==> src/rtl/pal_cfg_pkg.sv <==
// pal_cfg_pkg: shared types and constants for the PAL configuration loader.
// The CRC-8 helper is only used when PAL_CFG_CRC_EN is defined.
package pal_cfg_pkg;

    localparam int         CFG_BITS_DEFAULT = 280;
    localparam logic [7:0] CRC8_POLY        = 8'h07;
    localparam logic [7:0] CRC8_INIT        = 8'h00;

    typedef enum logic [2:0] {
        ST_IDLE,
        ST_LOAD,
        ST_SHIFT,
        ST_CHECK,
        ST_DONE,
        ST_ERROR
    } state_t;

    // One whole-byte CRC-8 step, message bits taken MSB-first.
    function automatic logic [7:0] crc8_update(input logic [7:0] crc, input logic [7:0] data);
        logic [7:0] c;
        c = crc ^ data;
        for (int i = 0; i < 8; i++) begin
            c = c[7] ? ((c << 1) ^ CRC8_POLY) : (c << 1);
        end
        return c;
    endfunction

endpackage

==> src/rtl/pal_cfg_crc8.sv <==
// pal_cfg_crc8: combinational byte-wide CRC-8 next-value logic.
// The running value lives in the caller; instantiated only under PAL_CFG_CRC_EN.
module pal_cfg_crc8
    import pal_cfg_pkg::*;
(
    input  logic [7:0] crc_in,
    input  logic [7:0] data_in,
    input  logic       clear,
    input  logic       update,
    output logic [7:0] crc_out
);

    // Clear has priority so a restart always begins from the seed.
    always_comb begin
        crc_out = crc_in;
        if (clear) begin
            crc_out = CRC8_INIT;
        end else if (update) begin
            crc_out = crc8_update(crc_in, data_in);
        end
    end

endmodule

==> src/rtl/pal_cfg_loader.sv <==
// pal_cfg_loader: accepts config bytes, shifts them LSB-first into the PAL
// CFG chain one bit per strobe, and raises CFG_EN when the chain is full.
// Optional feature macro: PAL_CFG_CRC_EN (trailer CRC-8 byte check).
//
// Handshake: a byte transfers on a rising CLK edge where IN_VALID and IN_READY
// are both high. IN_READY never depends on IN_VALID and is forced low while
// START is high, so START always wins over a coincident transfer.
module pal_cfg_loader
    import pal_cfg_pkg::*;
#(
    parameter int CFG_BITS = CFG_BITS_DEFAULT,
    parameter int CNT_W    = $clog2(CFG_BITS + 1)
) (
    input  logic       CLK,
    input  logic       RES,
    input  logic       START,
    input  logic [7:0] IN_DATA,
    input  logic       IN_VALID,
    output logic       IN_READY,
    output logic       CFG_BIT,
    output logic       CFG_SHIFT,
    output logic       CFG_EN,
    output logic       BUSY,
    output logic       ERR,
    output state_t     DBG_STATE
);

    localparam logic [CNT_W-1:0] LAST_BIT = CNT_W'(CFG_BITS - 1);

    state_t           state_q, state_d;
    logic [CNT_W-1:0] cnt_q, cnt_d;
    logic [7:0]       shreg_q, shreg_d;
    logic [2:0]       nbit_q, nbit_d;
    logic             cfg_en_q, cfg_en_d;
    logic             in_ready;
    logic             hs;

`ifdef PAL_CFG_CRC_EN
    logic [7:0] crc_q, crc_d;
    logic       err_q, err_d;

    assign in_ready = ((state_q == ST_LOAD) || (state_q == ST_CHECK)) && !START;
`else
    assign in_ready = (state_q == ST_LOAD) && !START;
`endif

    assign hs        = IN_VALID && in_ready;
    assign IN_READY  = in_ready;
    assign CFG_SHIFT = (state_q == ST_SHIFT);
    assign CFG_BIT   = CFG_SHIFT & shreg_q[0];
    assign CFG_EN    = cfg_en_q;
    assign BUSY      = (state_q == ST_LOAD) || (state_q == ST_SHIFT) || (state_q == ST_CHECK);
    assign DBG_STATE = state_q;

`ifdef PAL_CFG_CRC_EN
    // Running CRC over every accepted config byte (the trailer is not included).
    pal_cfg_crc8 u_crc (
        .crc_in  (crc_q),
        .data_in (IN_DATA),
        .clear   (START),
        .update  (hs && (state_q == ST_LOAD)),
        .crc_out (crc_d)
    );

    // CRC accumulator and latched mismatch flag.
    always_ff @(posedge CLK) begin
        if (RES) begin
            crc_q <= CRC8_INIT;
            err_q <= 1'b0;
        end else begin
            crc_q <= crc_d;
            err_q <= err_d;
        end
    end

    assign ERR = err_q;
`else
    assign ERR = 1'b0;
`endif

    // State, bit counter, byte shift register and enable flag.
    always_ff @(posedge CLK) begin
        if (RES) begin
            state_q  <= ST_IDLE;
            cnt_q    <= '0;
            shreg_q  <= '0;
            nbit_q   <= '0;
            cfg_en_q <= 1'b0;
        end else begin
            state_q  <= state_d;
            cnt_q    <= cnt_d;
            shreg_q  <= shreg_d;
            nbit_q   <= nbit_d;
            cfg_en_q <= cfg_en_d;
        end
    end

    // Next-state logic; START overrides whatever the current state decided.
    always_comb begin
        state_d  = state_q;
        cnt_d    = cnt_q;
        shreg_d  = shreg_q;
        nbit_d   = nbit_q;
        cfg_en_d = cfg_en_q;
`ifdef PAL_CFG_CRC_EN
        err_d    = err_q;
`endif
        case (state_q)
            ST_LOAD: begin
                if (hs) begin
                    shreg_d = IN_DATA;
                    nbit_d  = 3'd0;
                    state_d = ST_SHIFT;
                end
            end
            ST_SHIFT: begin
                shreg_d = {1'b0, shreg_q[7:1]};
                cnt_d   = cnt_q + CNT_W'(1);
                nbit_d  = nbit_q + 3'd1;
                // Chain full takes priority: leftover bits of a partial byte are dropped.
                if (cnt_q == LAST_BIT) begin
`ifdef PAL_CFG_CRC_EN
                    state_d = ST_CHECK;
`else
                    state_d  = ST_DONE;
                    cfg_en_d = 1'b1;
`endif
                end else if (nbit_q == 3'd7) begin
                    state_d = ST_LOAD;
                end
            end
`ifdef PAL_CFG_CRC_EN
            ST_CHECK: begin
                if (hs) begin
                    if (IN_DATA == crc_q) begin
                        state_d  = ST_DONE;
                        cfg_en_d = 1'b1;
                    end else begin
                        state_d = ST_ERROR;
                        err_d   = 1'b1;
                    end
                end
            end
`endif
            default: begin
            end
        endcase
        if (START) begin
            state_d  = ST_LOAD;
            cnt_d    = '0;
            cfg_en_d = 1'b0;
`ifdef PAL_CFG_CRC_EN
            err_d    = 1'b0;
`endif
        end
    end

endmodule
==> config.mk <==
export PLATFORM = ihp-sg13g2
export DESIGN_NAME = pal_cfg_loader
export DESIGN_NICKNAME = d
export VERILOG_FILES = /design/src/rtl/pal_cfg_pkg.sv /design/src/rtl/pal_cfg_crc8.sv /design/src/rtl/pal_cfg_loader.sv
export SDC_FILE = /design/constraint.sdc
export NUM_CORES = 1
export LEC_CHECK = 0
export ABC_CLOCK_PERIOD_IN_PS = 1000
export BUFFER_PORTS_ARGS = -buffer_cell sg13g2_buf_2
export CAP_MARGIN = 20
export CORE_UTILIZATION = 35
export CTS_CLUSTER_SIZE = 5
export DETAILED_ROUTE_END_ITERATION = 7
export GPL_TIMING_DRIVEN = 0
export MAX_ROUTING_LAYER = Metal4
export PLACE_DENSITY_LB_ADDON = 0.2
export SLEW_MARGIN = 20
export SYNTH_ARGS = -nofsm -noshare
export SYNTH_HDL_FRONTEND = slang
export SYNTH_HIERARCHICAL = 1
export SYNTH_SLANG_ARGS = --single-unit
==> constraint.sdc <==
create_clock -name CLK -period 1 [get_ports CLK]
set_input_delay 0.2 -clock CLK [delete_from_list [all_inputs] [get_ports CLK]]
set_output_delay 0.2 -clock CLK [all_outputs]
set_load 0.05 [all_outputs]
==> ihp-sg13g2_excerpts/config.mk <==
# From ihp-sg13g2/config.mk (excerpt)
# The design's config.mk overrides what is set with ?=.
export DONT_USE_CELLS += \
sg13g2_lgcp_1 \
sg13g2_sighold \
sg13g2_slgcp_1 \
sg13g2_dfrbp_2
export MIN_ROUTING_LAYER    ?= Metal2
export MAX_ROUTING_LAYER    ?= Metal5
==> ihp-sg13g2_excerpts/tech.lef <==
# From ihp-sg13g2/lef/sg13g2_tech.lef (excerpt)
LAYER Metal1
  TYPE ROUTING ;
  DIRECTION HORIZONTAL ;
  PITCH 0.42 ;
  WIDTH 0.16 ;
END Metal1
LAYER Metal2
  TYPE ROUTING ;
  DIRECTION VERTICAL ;
  PITCH 0.48 ;
  WIDTH 0.20 ;
END Metal2
LAYER Metal3
  TYPE ROUTING ;
  DIRECTION HORIZONTAL ;
  PITCH 0.42 ;
  WIDTH 0.20 ;
END Metal3
LAYER Metal4
  TYPE ROUTING ;
  DIRECTION VERTICAL ;
  PITCH 0.48 ;
  WIDTH 0.20 ;
END Metal4
LAYER Metal5
  TYPE ROUTING ;
  DIRECTION HORIZONTAL ;
  PITCH 0.42 ;
  WIDTH 0.20 ;
END Metal5
# From ihp-sg13g2/lef/sg13g2_stdcell.lef (excerpt)
SITE CoreSite
  CLASS CORE ;
  SIZE 0.48 BY 3.78 ;
END CoreSite
==> ihp-sg13g2_excerpts/setRC.tcl <==
# From ihp-sg13g2/setRC.tcl (excerpt)
# kohm/um and pF/um, for estimates until the routed wires are extracted.
set_layer_rc -layer Metal2 -resistance 2.53519E-03 -capacitance 1.69121E-04
set_layer_rc -layer Metal3 -resistance 1.54329E-03 -capacitance 1.82832E-04
set_layer_rc -layer Metal4 -resistance 6.31424E-04 -capacitance 1.66454E-04
set_layer_rc -layer Metal5 -resistance 6.84051E-04 -capacitance 8.57431E-05
set_wire_rc -signal -resistance 2.07259E-03 -capacitance 1.73072E-04
set_wire_rc -clock -resistance 2.48603E-03 -capacitance 1.44812E-04
==> ihp-sg13g2_excerpts/cells.lib <==
/* Excerpt of the cell library that the flow read, with its values unchanged. It holds, for a
   selection of cell families, the type with the most total area after synthesis of run 1. Some
   cells of the worst setup path after synthesis of run 1 are included. Delay tables are given for
   some arcs of that path, cut to the rows and columns near its slews and loads. Everything else is
   left out. */
/* ihp-sg13g2/lib/sg13g2_stdcell_typ_1p20V_25C.lib */
library (sg13g2_stdcell_typ_1p20V_25C) {
  delay_model : table_lookup;
  capacitive_load_unit (1,pf);
  leakage_power_unit : "1pW";
  time_unit : "1ns";
  voltage_unit : "1V";
  input_threshold_pct_fall : 50;
  input_threshold_pct_rise : 50;
  nom_temperature : 25;
  nom_voltage : 1.2;
  output_threshold_pct_fall : 50;
  output_threshold_pct_rise : 50;
  slew_lower_threshold_pct_fall : 20;
  slew_lower_threshold_pct_rise : 20;
  slew_upper_threshold_pct_fall : 80;
  slew_upper_threshold_pct_rise : 80;
  operating_conditions (sg13g2_stdcell_typ_1p20V_25C) {
    process : 1;
    temperature : 25;
    voltage : 1.2;
  }
  lu_table_template (TIMING_DELAY_7x7ds1) {
    variable_1 : input_net_transition;
    variable_2 : total_output_net_capacitance;
  }
  cell (sg13g2_a21oi_1) {
    area : 9.072;
    cell_leakage_power : 114.477;
    pin (Y) {
      direction : "output";
      function : "!((A1*A2)+B1)";
      max_capacitance : 0.3;
    }
    pin (A1) {
      direction : "input";
      capacitance : 0.00301392;
    }
    pin (A2) {
      direction : "input";
      capacitance : 0.00304949;
    }
    pin (B1) {
      direction : "input";
      capacitance : 0.00287829;
    }
  }
  cell (sg13g2_and2_1) {
    area : 9.072;
    pin (X) {
      direction : "output";
      function : "(A*B)";
      max_capacitance : 0.3;
      timing () {
        related_pin : "B";
        timing_sense : positive_unate;
        timing_type : combinational;
        cell_rise (TIMING_DELAY_7x7ds1) {
          index_1 ("0.0186, 0.0966, 0.174");
          index_2 ("0.0234, 0.039, 0.0648");
          values ( \
            "0.139707, 0.183297, 0.254913", \
            "0.171414, 0.21506, 0.286705", \
            "0.19369, 0.237393, 0.309169" \
          );
        }
      }
    }
    pin (A) {
      direction : "input";
      capacitance : 0.00254256;
    }
    pin (B) {
      direction : "input";
      capacitance : 0.00253612;
    }
  }
  cell (sg13g2_buf_8) {
    area : 23.5872;
    pin (X) {
      direction : "output";
      function : "A";
      max_capacitance : 2.4;
      timing () {
        related_pin : "A";
        timing_sense : positive_unate;
        timing_type : combinational;
        cell_rise (TIMING_DELAY_7x7ds1) {
          index_1 ("0.0186, 0.0966, 0.174");
          index_2 ("0.001, 0.1872, 0.312");
          values ( \
            "0.0558704, 0.128711, 0.172578", \
            "0.0936785, 0.167695, 0.211413", \
            "0.118276, 0.194256, 0.23788" \
          );
        }
      }
    }
    pin (A) {
      direction : "input";
      capacitance : 0.00856578;
    }
  }
  cell (sg13g2_dfrbpq_1) {
    area : 48.9888;
    cell_leakage_power : 510.516;
    pin (Q) {
      direction : "output";
      function : "IQ";
      max_capacitance : 0.3;
      timing () {
        related_pin : "CLK";
        timing_sense : non_unate;
        timing_type : rising_edge;
        cell_rise (TIMING_DELAY_7x7ds1) {
          index_1 ("0.0186, 0.0966");
          index_2 ("0.0648, 0.108");
          values ( \
            "0.336742, 0.456284", \
            "0.374646, 0.494267" \
          );
        }
      }
    }
    pin (CLK) {
      direction : "input";
      capacitance : 0.00276968;
    }
    pin (D) {
      direction : "input";
      capacitance : 0.00141962;
    }
    pin (RESET_B) {
      direction : "input";
      capacitance : 0.00508666;
    }
    ff (IQ,IQN) {
      clear : "RESET_B'";
      clocked_on : "CLK";
      next_state : "D";
    }
  }
  cell (sg13g2_inv_2) {
    area : 7.2576;
    pin (Y) {
      direction : "output";
      function : "!(A)";
      max_capacitance : 0.6;
      timing () {
        related_pin : "A";
        timing_sense : negative_unate;
        timing_type : combinational;
        cell_rise (TIMING_DELAY_7x7ds1) {
          index_1 ("0.0186, 0.0966");
          index_2 ("0.001, 0.0468, 0.078");
          values ( \
            "0.0178818, 0.0843021, 0.127549", \
            "0.0336635, 0.126716, 0.171697" \
          );
        }
      }
    }
    pin (A) {
      direction : "input";
      capacitance : 0.00567488;
    }
  }
  cell (sg13g2_nand2_1) {
    area : 7.2576;
    pin (Y) {
      direction : "output";
      function : "!(A*B)";
      max_capacitance : 0.3;
      timing () {
        related_pin : "B";
        timing_sense : negative_unate;
        timing_type : combinational;
        cell_fall (TIMING_DELAY_7x7ds1) {
          index_1 ("0.0966, 0.174");
          index_2 ("0.001, 0.0234, 0.039");
          values ( \
            "0.0596944, 0.16506, 0.229528", \
            "0.0739712, 0.196359, 0.264002" \
          );
        }
      }
    }
    pin (A) {
      direction : "input";
      capacitance : 0.00288593;
    }
    pin (B) {
      direction : "input";
      capacitance : 0.00297812;
    }
  }
  cell (sg13g2_nand3_1) {
    area : 9.072;
    cell_leakage_power : 87.1848;
    pin (Y) {
      direction : "output";
      function : "!(A*B*C)";
      max_capacitance : 0.3;
    }
    pin (A) {
      direction : "input";
      capacitance : 0.00287977;
    }
    pin (B) {
      direction : "input";
      capacitance : 0.00300949;
    }
    pin (C) {
      direction : "input";
      capacitance : 0.00297917;
    }
  }
  cell (sg13g2_nor2_1) {
    area : 7.2576;
    cell_leakage_power : 82.9235;
    pin (Y) {
      direction : "output";
      function : "!(A+B)";
      max_capacitance : 0.3;
    }
    pin (A) {
      direction : "input";
      capacitance : 0.00304068;
    }
    pin (B) {
      direction : "input";
      capacitance : 0.00291906;
    }
  }
  cell (sg13g2_nor2b_1) {
    area : 9.072;
    pin (Y) {
      direction : "output";
      function : "!(A+!B_N)";
      max_capacitance : 0.3;
      timing () {
        related_pin : "B_N";
        timing_sense : positive_unate;
        timing_type : combinational;
        cell_rise (TIMING_DELAY_7x7ds1) {
          index_1 ("0.174, 0.3294");
          index_2 ("0.001, 0.0234");
          values ( \
            "0.126989, 0.258726", \
            "0.15766, 0.290193" \
          );
        }
      }
    }
    pin (A) {
      direction : "input";
      capacitance : 0.00292348;
    }
    pin (B_N) {
      direction : "input";
      capacitance : 0.00226593;
    }
  }
  cell (sg13g2_xnor2_1) {
    area : 14.5152;
    cell_leakage_power : 194.767;
    pin (Y) {
      direction : "output";
      function : "!(A^B)";
      max_capacitance : 0.3;
    }
    pin (A) {
      direction : "input";
      capacitance : 0.00562179;
    }
    pin (B) {
      direction : "input";
      capacitance : 0.00508831;
    }
  }
}
# Cells and area after synthesis of run 1, for the excerpt's cell types
synth_cells_by_type:
  columns: ["cell", "count", "total_area_um2"]
  rows:
  - ["dfrbpq_1", 24, 1175.7]
  - ["a21oi_1", 16, 145.2]
  - ["nand3_1", 15, 136.1]
  - ["xnor2_1", 7, 101.6]
  - ["nor2_1", 11, 79.8]
  - ["nand2_1", 7, 50.8]
  - ["nor2b_1", 5, 45.4]
  - ["and2_1", 3, 27.2]
  - ["buf_8", 1, 23.6]
  - ["inv_2", 1, 7.3]
  - ["types not in the excerpt (18)", 47, 466.0]
  - ["all cells", 137, 2258.7]

# Cell delays on the worst setup path before layout of run 1
# OpenSTA, ideal clock, no wires.
synth_launch:
  kind: "flip-flop to output port"
  launch_clk_at_ns: 0.0000
synth_path_arcs:
  columns: ["cell", "pins", "edge_in_out", "input_transition_ns", "output_load_pF", "arc_delay_ns", "t_out_ns"]
  rows:
  - ["dfrbpq_1", "CLK to Q", "rise to rise", 0.0000, 0.0695, 0.3408, 0.3408]
  - ["nor2b_1", "B_N to Y", "rise to rise", 0.2880, 0.0092, 0.1976, 0.5385]
  - ["nand2_1", "B to Y", "rise to fall", 0.1229, 0.0107, 0.1127, 0.6512]
  - ["inv_2", "A to Y", "fall to rise", 0.0818, 0.0182, 0.0636, 0.7148]
  - ["buf_8", "A to X", "rise to rise", 0.0542, 0.0797, 0.1041, 0.8190]
  - ["and2_1", "B to X", "rise to rise", 0.0536, 0.0500, 0.2281, 1.0470]
synth_capture:
  arrival_time_ns: 1.0470
  t_required_ns: 0.8000
  setup_slack_ns: -0.2470

==> run metrics, run 1 <==
NetSw=around 0.00028 W; Worst path max stage delay=0.24 ns; 1st-iter DRT viols=90; Avg Vias per Cell=~5.5; total core area=~6000 sq um; startpoint types=register; Netlist Area Pre-Place=~2300 sq um; root buffer cell=buf_4; Worst VDD drop=just under 0.003 V; Post-route DRC=0; share of cells above drive strength 1=a little under a quarter; fmax=about 0.96 GHz; mux cell area share after synthesis=0%; Worst path slowest cell=or4_1; Hold Worst Slack=~0.15 ns; first-pass GRT wire length=6670 um; simple-gate portion of the synthesized area=~24%; Post-Route WL=~4000 um; crit path max fanout=4; Metal3 WL=around 1700 um; post-layout min period=approximately 1.0 ns; drt first pass iters=4; gp weighted congestion=approximately 0.59; Final Hold Fails=0; total global routing overflow=0; design area=2900 sq um; failing checks=negative setup slack; synth-to-layout area growth=28.5%; site row count=20; total power=roughly 0.0019 W; post-synthesis compound-gate area fraction=between 10% and 20%; Multi-input gate area=991 sq um; register area=roughly 1200 sq um; I/O Buffers=19; max_cap viols=0; Post-Place Cells=between 150 and 200; Sw Ratio=15.3%; Comb pwr share=6.1%; critical path class=register to register; Syn. warnings=3; H-tree depth=2; Initial Util=approximately 38%; CTS Buffer Depth=2; main combinational cell family by area after synthesis=simple AND/OR/NAND/NOR gates; largest net degree at the start of global routing=9; skew final=around 0.0028 ns; CP cell instances=buf_8 > or2_2 > or4_1 > or2_1 > a21oi_2; max-fanout violation count=0; Finished Layout Cells=between 200 and 250; crit path DAT=1.11 ns; Die X=115 um; vias after detailed routing=roughly 1100; sequential-to-total area share from yosys stat=around 52%; vias in the first global route=between 1000 and 1500; Yosys reg bits=24; IO Pins=21; initial antenna violation count=0; run status=finished with violations; diode count=0; Worst-Skew Late Latency=around 0.20 ns; Metal4 routed WL=around 50 um; syn_area_per_cell=16.5 sq um; CTS sink cnt=24; die footprint=approximately 13000 sq um; Setup WS post-layout=-0.0369 ns; setup tns final=-0.170 ns; Max Used Layer=Metal4; clock slew at reported path FFs=~0.05 ns; Seq pwr share=approximately 71%; overall routing resource usage=just over 6%; Net count, final=212; worst hold path type=input pin to register; unrepaired setup endpoints after global routing=yes; post-route clock period utilization=104%; slew at the pin closest to its max-slew limit=~0.18 ns; Metal2 Wirelength=around 2200 um; Internal=0.00157 W; cell family with most CP delay=simple AND/OR/NAND/NOR gates; fill cell count=around 370; Crit. End Element=register; Cells after Synth=137; post-DP HPWL=about 3000 um; Final Max Slew Viols=0; Clock power frac=between 20 and 25%; Leak=between 200 and 250 nW; Critical Path RT=roughly 1.1 ns; chip height=115 um; final setup vio count=7; worst path bufs/invs=1; max_slew headroom=between 90% and 100%; Post-DRT Antenna Nets=0; CTS buffer count=5; CTS tree=done; XOR/XNOR Fraction of Synth Area=6.43%; Routed WL per cell=around 20 um; area post-placement=2650 sq um; number of well taps=0; Unique masters post-synth=28; PD cells=639 nW/um^2
[logic make-up after synthesis]
| group | Yosys count |
|---|---|
| compound gates | 26 |
| simple gates | 61 |
| xor+xnor | 10 |
| flops | 24 |
| other cells | 2 |
| buf+inv | 14 |
[layer usage]
metal	global-route usage [%]	vias to the layer above
Metal1	-	593
Metal2	10.8	493
Metal3	7.39	16
Metal4	0	0
Metal5	-	-
[power by group through the flow]
stage / Clock (W) / Sequential [W] / Combinational, W
6_report: 0.000426 / 0.00132 / 0.000112
5_1_grt: 0.000480 / 0.00131 / 0.000123
4_1_cts: 0.000444 / 0.00131 / 0.000102
3_5_place_dp: 0 / 0.00133 / 0.000100
3_3_place_gp: 0 / 0.00133 / 0.0000969
2_1_floorplan: 0 / 0.00134 / 0.0000603
[repair_timing]
| action | CTS | global route |
|---|---|---|
| hold buffers | 0 | 0 |
| resized for setup | 9 | 11 |
| endpoints found under the setup margin | 16 | 23 |
| pin swaps | 6 | 5 |
| hold endpoints to repair | 0 | 0 |
| setup buffers | 9 | 2 |
[Yosys cell counts (all sizes together)]
master  number  share of area [%]
a221oi       1               0.64
nor3         4                1.6
nand4        2               0.96
nand2        8                2.7
nand3       15                6.0
nand2b       2               0.80
o21ai        2               0.80
or2          3                1.2
a21oi       16                6.4
buf          8                3.8
nor4         4                1.9
tiehi        1               0.32
xnor2        7                4.5
nor2b        5                2.0
dfrbpq      24                 52
and3         3                1.7
a22oi        7                3.4
inv          6                1.5
xor2         3                1.9
nor2        11                3.5
and2         3                1.2
or4          1               0.64
tielo        1               0.32
[worst paths after layout]
check | cells after the start | from | end | slack, ns
hold reg to reg | 2 | shreg_q[3]$_SDFFE_PP0P_ | shreg_q[3]$_SDFFE_PP0P_ | 0.31
hold / removal | 2 | RES | shreg_q[7]$_SDFFE_PP0P_ | 0.15
setup reg to reg | 5 | DBG_STATE[2]$_SDFFE_PP0P_ | CFG_EN$_SDFFE_PP0P_ | -0.04
setup / recovery | 5 | DBG_STATE[2]$_SDFFE_PP0P_ | CFG_EN$_SDFFE_PP0P_ | -0.04
[layout by cell type (no fill, tap or decap), types with 2 or more instances in the layout]
master / Yosys / routed
tiehi: 1 / 24
nor3_1: 4 / 4
a21oi_1: 16 / 13
a22oi_1: 7 / 7
dfrbpq_2: 0 / 3
or2_1: 3 / 2
inv_1: 5 / 4
nand3_1: 15 / 15
nand2_2: 1 / 2
nor2_1: 11 / 10
xor2_1: 3 / 3
dfrbpq_1: 24 / 21
nor2b_1: 5 / 4
a21oi_2: 0 / 3
buf_1: 4 / 17
buf_4: 1 / 7
o21ai_1: 2 / 2
buf_2: 2 / 21
nand4_1: 2 / 2
and2_1: 3 / 2
nor4_1: 4 / 3
nand2b_1: 2 / 2
xnor2_1: 7 / 7
and3_1: 3 / 3
nand2_1: 7 / 6
buf_8: 1 / 4
[layout make-up]
type | instances | area share (%)
sequential | 24 | 40.7
multi-input combinational | 97 | 34.1
timing repair buffer | 35 | 12.7
tie | 25 | 6.25
clock buffer | 8 | 3.25
buffer | 6 | 1.63
inverter | 6 | 1.38
[sequential cells by signal, indices dropped and copies added (netlist names)]
signal     count
CFG_EN         1
cnt_q          9
DBG_STATE      3
shreg_q        8
nbit_q         3
[metrics by stage]
stage          util, %  setup slack, ns
2_1_floorplan        -          -0.0427
3_3_place_gp      43.4          -0.0546
5_1_grt           48.2           -0.102
3_5_place_dp      44.0           -0.106
6_report          48.2          -0.0369
4_1_cts           46.7          -0.0456
No activity file was read; power rests on OpenSTA's default activity.
==> run 2, diff against run 1 <==
- CORE_MARGIN: default -> 18
==> run 2 against run 1 <==
The flow still finishes with violations (negative setup slack). Clock skew hardly changed. Wire length is 6.0% lower. Combinational power hardly changed. Die area is 1.7% higher. Design area is 0.69% lower. Highest routed layer unchanged.
==> run metrics, run 2 (same netlist as run 1, synthesis figures left out) <==
run status=finished with violations; failing checks=negative setup slack; CTS sink cnt=24; die footprint=between 10000 and 15000 sq um; Crit. End Element=register; IO Pins=21; max-fanout violation count=0; Final Hold Fails=0; area post-placement=around 2600 sq um; unrepaired setup endpoints after global routing=yes; root buffer cell=buf_4; R2R Path Start=DBG_STATE[1]$_SDFFE_PP0P_; Avg Vias per Cell=~5.3; post-layout min period=between 1 and 1.5 ns; I/O Buffers=19; FF-to-FF End=cnt_q[7]$_SDFFE_PP0P_; startpoint types=register; Post-route DRC=0; synth-to-layout area growth=27.6%; Worst path max stage delay=0.21 ns; diode count=0; total global routing overflow=0; initial antenna violation count=0; Setup WS post-layout=-0.00952 ns; 1st-iter DRT viols=59; overall routing resource usage=5.74%; design area=2880 sq um; post-DP HPWL=~2900 um; hold path start=RES; max_cap viols=0; max_slew headroom=about 90%; total core area=between 6000 and 7000 sq um; most common cell after layout, fill and taps aside=tiehi; fmax=0.991 GHz; Die X=roughly 120 um; skew final=between 0.003 and 0.004 ns; Post-Route WL=3770 um; FF-to-FF setup slack=-0.01 ns; WHS Endpoint=shreg_q[7]$_SDFFE_PP0P_; max FFs per register=9; drt first pass iters=4; Worst Hold Depth=2; first-pass GRT wire length=roughly 6400 um; Initial Util=35.7%; worst hold path type=input pin to register; vias after detailed routing=between 1000 and 1500; Worst-Skew Late Latency=roughly 0.19 ns; site row count=21; Net count, final=~210; post-route clock period utilization=101%; Final Max Slew Viols=0; Worst path slowest cell=nor4_1; gp weighted congestion=~0.58; CTS Buffer Depth=2; CP cell instances=buf_2 > nand4_1 > nor4_1 > xnor2_1 > nor2_1; largest reg by FF count=cnt_q; Routed WL per cell=18.8 um; Post-DRT Antenna Nets=0; CTS Hold Bufs=0; share of cells above drive strength 1=about 22%; chip height=~120 um; largest net degree at the start of global routing=9; R2R depth=5; Critical Path RT=1.07 ns; commonest cells after routing, fill and taps aside=24 x tiehi, 21 x dfrbpq_1, 19 x buf_1; Hold Worst Slack=0.157 ns; Leak=around 220 nW; slew at the pin closest to its max-slew limit=a little under 0.2 ns; Worst VDD drop=between 0.007 and 0.008 V; crit path max fanout=7; H-tree depth=2; CTS tree=done; largest registers=cnt_q (9), shreg_q (8); clock slew at reported path FFs=0.04 ns; CTS buffer count=5; Critical path origin=DBG_STATE[1]$_SDFFE_PP0P_; Finished Layout Cells=around 200; Post-Place Cells=~180; final setup vio count=3; vias in the first global route=1162; crit path DAT=1.08 ns; PD cells=roughly 640 nW/um^2; critical path class=register to register; number of well taps=0
==> run 2: cell count changes in the layout (fill, tap and decap cells not counted) <==
cell / previous run / this run
a21oi_2: 3 / 2
inv_1: 4 / 3
or2_1: 2 / 3
a21oi_1: 13 / 14
nor4_1: 3 / 4
buf_2: 21 / 18
nor2b_2: 1 / 2
nor4_2: 1 / 0
buf_4: 7 / 9
or2_2: 1 / 0
buf_8: 4 / 3
buf_1: 17 / 19
nor2b_1: 4 / 3
inv_2: 1 / 2
==> run 2: critical path: cells and delay by family, from the launching register on <==
family,cells,cell delay [ns]
AND/OR/NAND/NOR,3,0.45
flip-flops,1,0.20
XOR/XNOR,1,0.13
buffers and inverters,1,0.12
==> run 2: where the power goes <==
| group | total [W] | switching, W | internal, W |
|---|---|---|---|
| Sequential | 0.00132 | 0.00000611 | 0.00131 |
| Clock | 0.000421 | 0.000203 | 0.000218 |
| Combinational | 0.000115 | 0.0000691 | 0.0000461 |
==> run 2: final cells by class <==
type | instances | area (sq um)
Fill cell | 412 | 3440
Sequential cell | 24 | 1180
Multi-Input combinational cell | 97 | 976
Timing Repair Buffer | 34 | 341
Tie cell | 25 | 181
Clock buffer | 8 | 94.3
Buffer | 7 | 67.1
Inverter | 6 | 41.7
==> run 2: worst max-delay path by stage <==
stage | to | slack (ns) | depth (start not counted)
6_report | cnt_q[7]$_SDFFE_PP0P_ | -0.01 | 5
5_1_grt | CFG_BIT | -0.07 | 5
4_1_cts | CFG_BIT | -0.02 | 5
3_5_place_dp | shreg_q[5]$_SDFFE_PP0P_ | -0.12 | 7
3_3_place_gp | CFG_BIT | -0.05 | 6
2_1_floorplan | CFG_BIT | -0.04 | 5
==> run 2: metrics by stage <==
step / power [W] / setup TNS (ns) / util (%) / worst slack, ns
after floorplan: 0.00140 / -0.0427 / - / -0.0427
after global placement: 0.00143 / -0.0466 / 41.3 / -0.0466
after detailed placement: 0.00143 / -1.03 / 41.9 / -0.119
after CTS: 0.00186 / -0.0617 / 44.6 / -0.0239
after global routing: 0.00191 / -0.629 / 45.6 / -0.0692
final: 0.00185 / -0.0172 / 45.6 / -0.00952
==> run 2: repair_timing <==
item / 4_1_cts / 5_1_grt
endpoints found under the setup margin: 14 / 20
setup buffers: 6 / 4
gates resized for setup: 12 / 6
pin swaps: 3 / 3
==> run 2: routing by layer <==
layer	wire length, um	vias to the layer above	global-route usage [%]
Metal2	2090	467	10.4
Metal3	1660	8	6.50
Metal5	0	-	-
Metal1	-	593	-
Metal4	22	0	0
==> run 3, diff against run 2 <==
- SKIP_CTS_REPAIR_TIMING: default -> 1
==> run 3 against run 2 <==
The run still ends with negative setup slack unresolved. Via count rose by 0.66%. Global-route usage fell by 0.11 points. Utilization rose by 0.57 points. Clock skew fell by 0.00080 ns. Largest power group unchanged.
==> run metrics, run 3 (same netlist as run 1, synthesis figures left out) <==
Post-DRT Antenna Nets=0; Multi-input gate area=973 sq um; CTS buffer count=5; Die X=roughly 120 um; first-pass GRT wire length=6310 um; setup tns final=-0.107 ns; critical path class=register to output port; share of cells above drive strength 1=between 20% and 30%; commonest cells after routing, fill and taps aside=24 x tiehi, 22 x buf_1, 21 x dfrbpq_1; post-DP HPWL=between 2000 and 3000 um; R2R depth=5; chip height=about 120 um; hold path start=RES; skew final=approximately 0.0023 ns; Metal4 routed WL=76 um; I/O Buffers=19; clock slew at reported path FFs=roughly 0.040 ns; Final Hold Fails=0; PD cells=roughly 630 nW/um^2; register area=around 1200 sq um; total core area=around 6300 sq um; max_cap viols=0; Post-Route WL=roughly 3800 um; initial antenna violation count=0; CTS tree=done; max-fanout violation count=0; CTS sink cnt=24; Finished Layout Cells=between 200 and 250; root buffer cell=buf_4; Post-Place Cells=approximately 180; Metal3 WL=1580 um; WHS Endpoint=shreg_q[7]$_SDFFE_PP0P_; gp weighted congestion=~0.58; Worst-Skew Late Latency=around 0.19 ns; Max Used Layer=Metal4; site row count=21; max_slew headroom=just over 90%; IO Pins=21; vias after detailed routing=~1100; drt first pass iters=4; most common cell after layout, fill and taps aside=tiehi; post-layout min period=~1.0 ns; largest net degree at the start of global routing=9; crit path DAT=0.85 ns; max FFs per register=9; largest reg by FF count=cnt_q; diode count=0; number of well taps=0; 1st-iter DRT viols=51; slew at the pin closest to its max-slew limit=between 0.15 and 0.2 ns; FF-to-FF End=cnt_q[7]$_SDFFE_PP0P_; Metal2 Wirelength=~2100 um; Crit. End Element=output port; startpoint types=register; Routed WL per cell=approximately 18 um; unrepaired setup endpoints after global routing=yes; overall routing resource usage=between 5 and 6%; largest registers=cnt_q (9), shreg_q (8); run status=finished with violations; vias in the first global route=1129; Worst Hold Depth=2; CTS Buffer Depth=2; Initial Util=between 30% and 40%; fill cell count=399; Leak=roughly 220 nW; die footprint=between 10000 and 15000 sq um; FF-to-FF setup slack=-0.03 ns; H-tree depth=2; fmax=roughly 0.95 GHz; Net count, final=approximately 220; failing checks=negative setup slack; Post-route DRC=0; R2R Path Start=DBG_STATE[1]$_SDFFE_PP0P_; Worst VDD drop=around 0.0069 V; Final Max Slew Viols=0; synth-to-layout area growth=29.2%; total global routing overflow=0; total power=between 0.0015 and 0.002 W; crit path max fanout=5; worst hold path type=input pin to register; Setup WS post-layout=-0.0485 ns; post-route clock period utilization=105%; Critical Path RT=roughly 0.80 ns; Avg Vias per Cell=about 5.3; final setup vio count=4
[run 3: changes by cell type in the layout (fill, tap and decap cells not counted), sizes merged]
cell  change
buf       +3
[run 3: routing by layer]
metal	vias up	global-route usage, %
Metal1	598	-
Metal4	0	0
Metal5	-	-
Metal3	13	6.29
Metal2	464	10.3
[run 3: through the flow]
| step | setup WS [ns] | hold WS, ns | instance area, sq um | util, % |
|---|---|---|---|---|
| after floorplan | -0.0427 | 0.253 | 2440 | - |
| after global placement | -0.0466 | 0.280 | 2610 | 41.3 |
| after detailed placement | -0.119 | 0.281 | 2650 | 41.9 |
| after CTS | -0.252 | 0.152 | 2740 | 43.4 |
| after global routing | -0.115 | 0.148 | 2920 | 46.2 |
| final | -0.0485 | 0.154 | 2920 | 46.2 |
[run 3: final cells by class]
type / instances / share of cell area, %
timing repair buffer: 38 / 13.5
clock buffer: 8 / 3.23
sequential: 24 / 40.5
tie: 25 / 6.22
buffer: 6 / 1.86
inverter: 6 / 1.43
multi-input combinational: 97 / 33.3
[run 3: worst max-delay path by stage]
| stage | start | end | slack, ns |
|---|---|---|---|
| 2_1_floorplan | DBG_STATE[1]$_SDFFE_PP0P_ | CFG_BIT | -0.04 |
| 3_5_place_dp | DBG_STATE[1]$_SDFFE_PP0P_ | shreg_q[5]$_SDFFE_PP0P_ | -0.12 |
| 3_3_place_gp | DBG_STATE[1]$_SDFFE_PP0P_ | CFG_BIT | -0.05 |
| 5_1_grt | DBG_STATE[1]$_SDFFE_PP0P_ | CFG_BIT | -0.11 |
| 6_report | DBG_STATE[1]$_SDFFE_PP0P_ | CFG_BIT | -0.05 |
| 4_1_cts | DBG_STATE[1]$_SDFFE_PP0P_ | CFG_BIT | -0.25 |
[run 3: where the power goes]
group,internal [W],switching [W],total [W]
registers,0.00131,0.00000623,0.00132
logic,0.0000483,0.0000688,0.000117
clock network,0.000218,0.000201,0.000419
[run 3: critical path, cell delays in order, from the launching register on]
cell	delay [ns]
dfrbpq_2	0.21
nor2b_2	0.13
nand2_2	0.08
inv_4	0.04
and2_2	0.10
buf_8	0.08
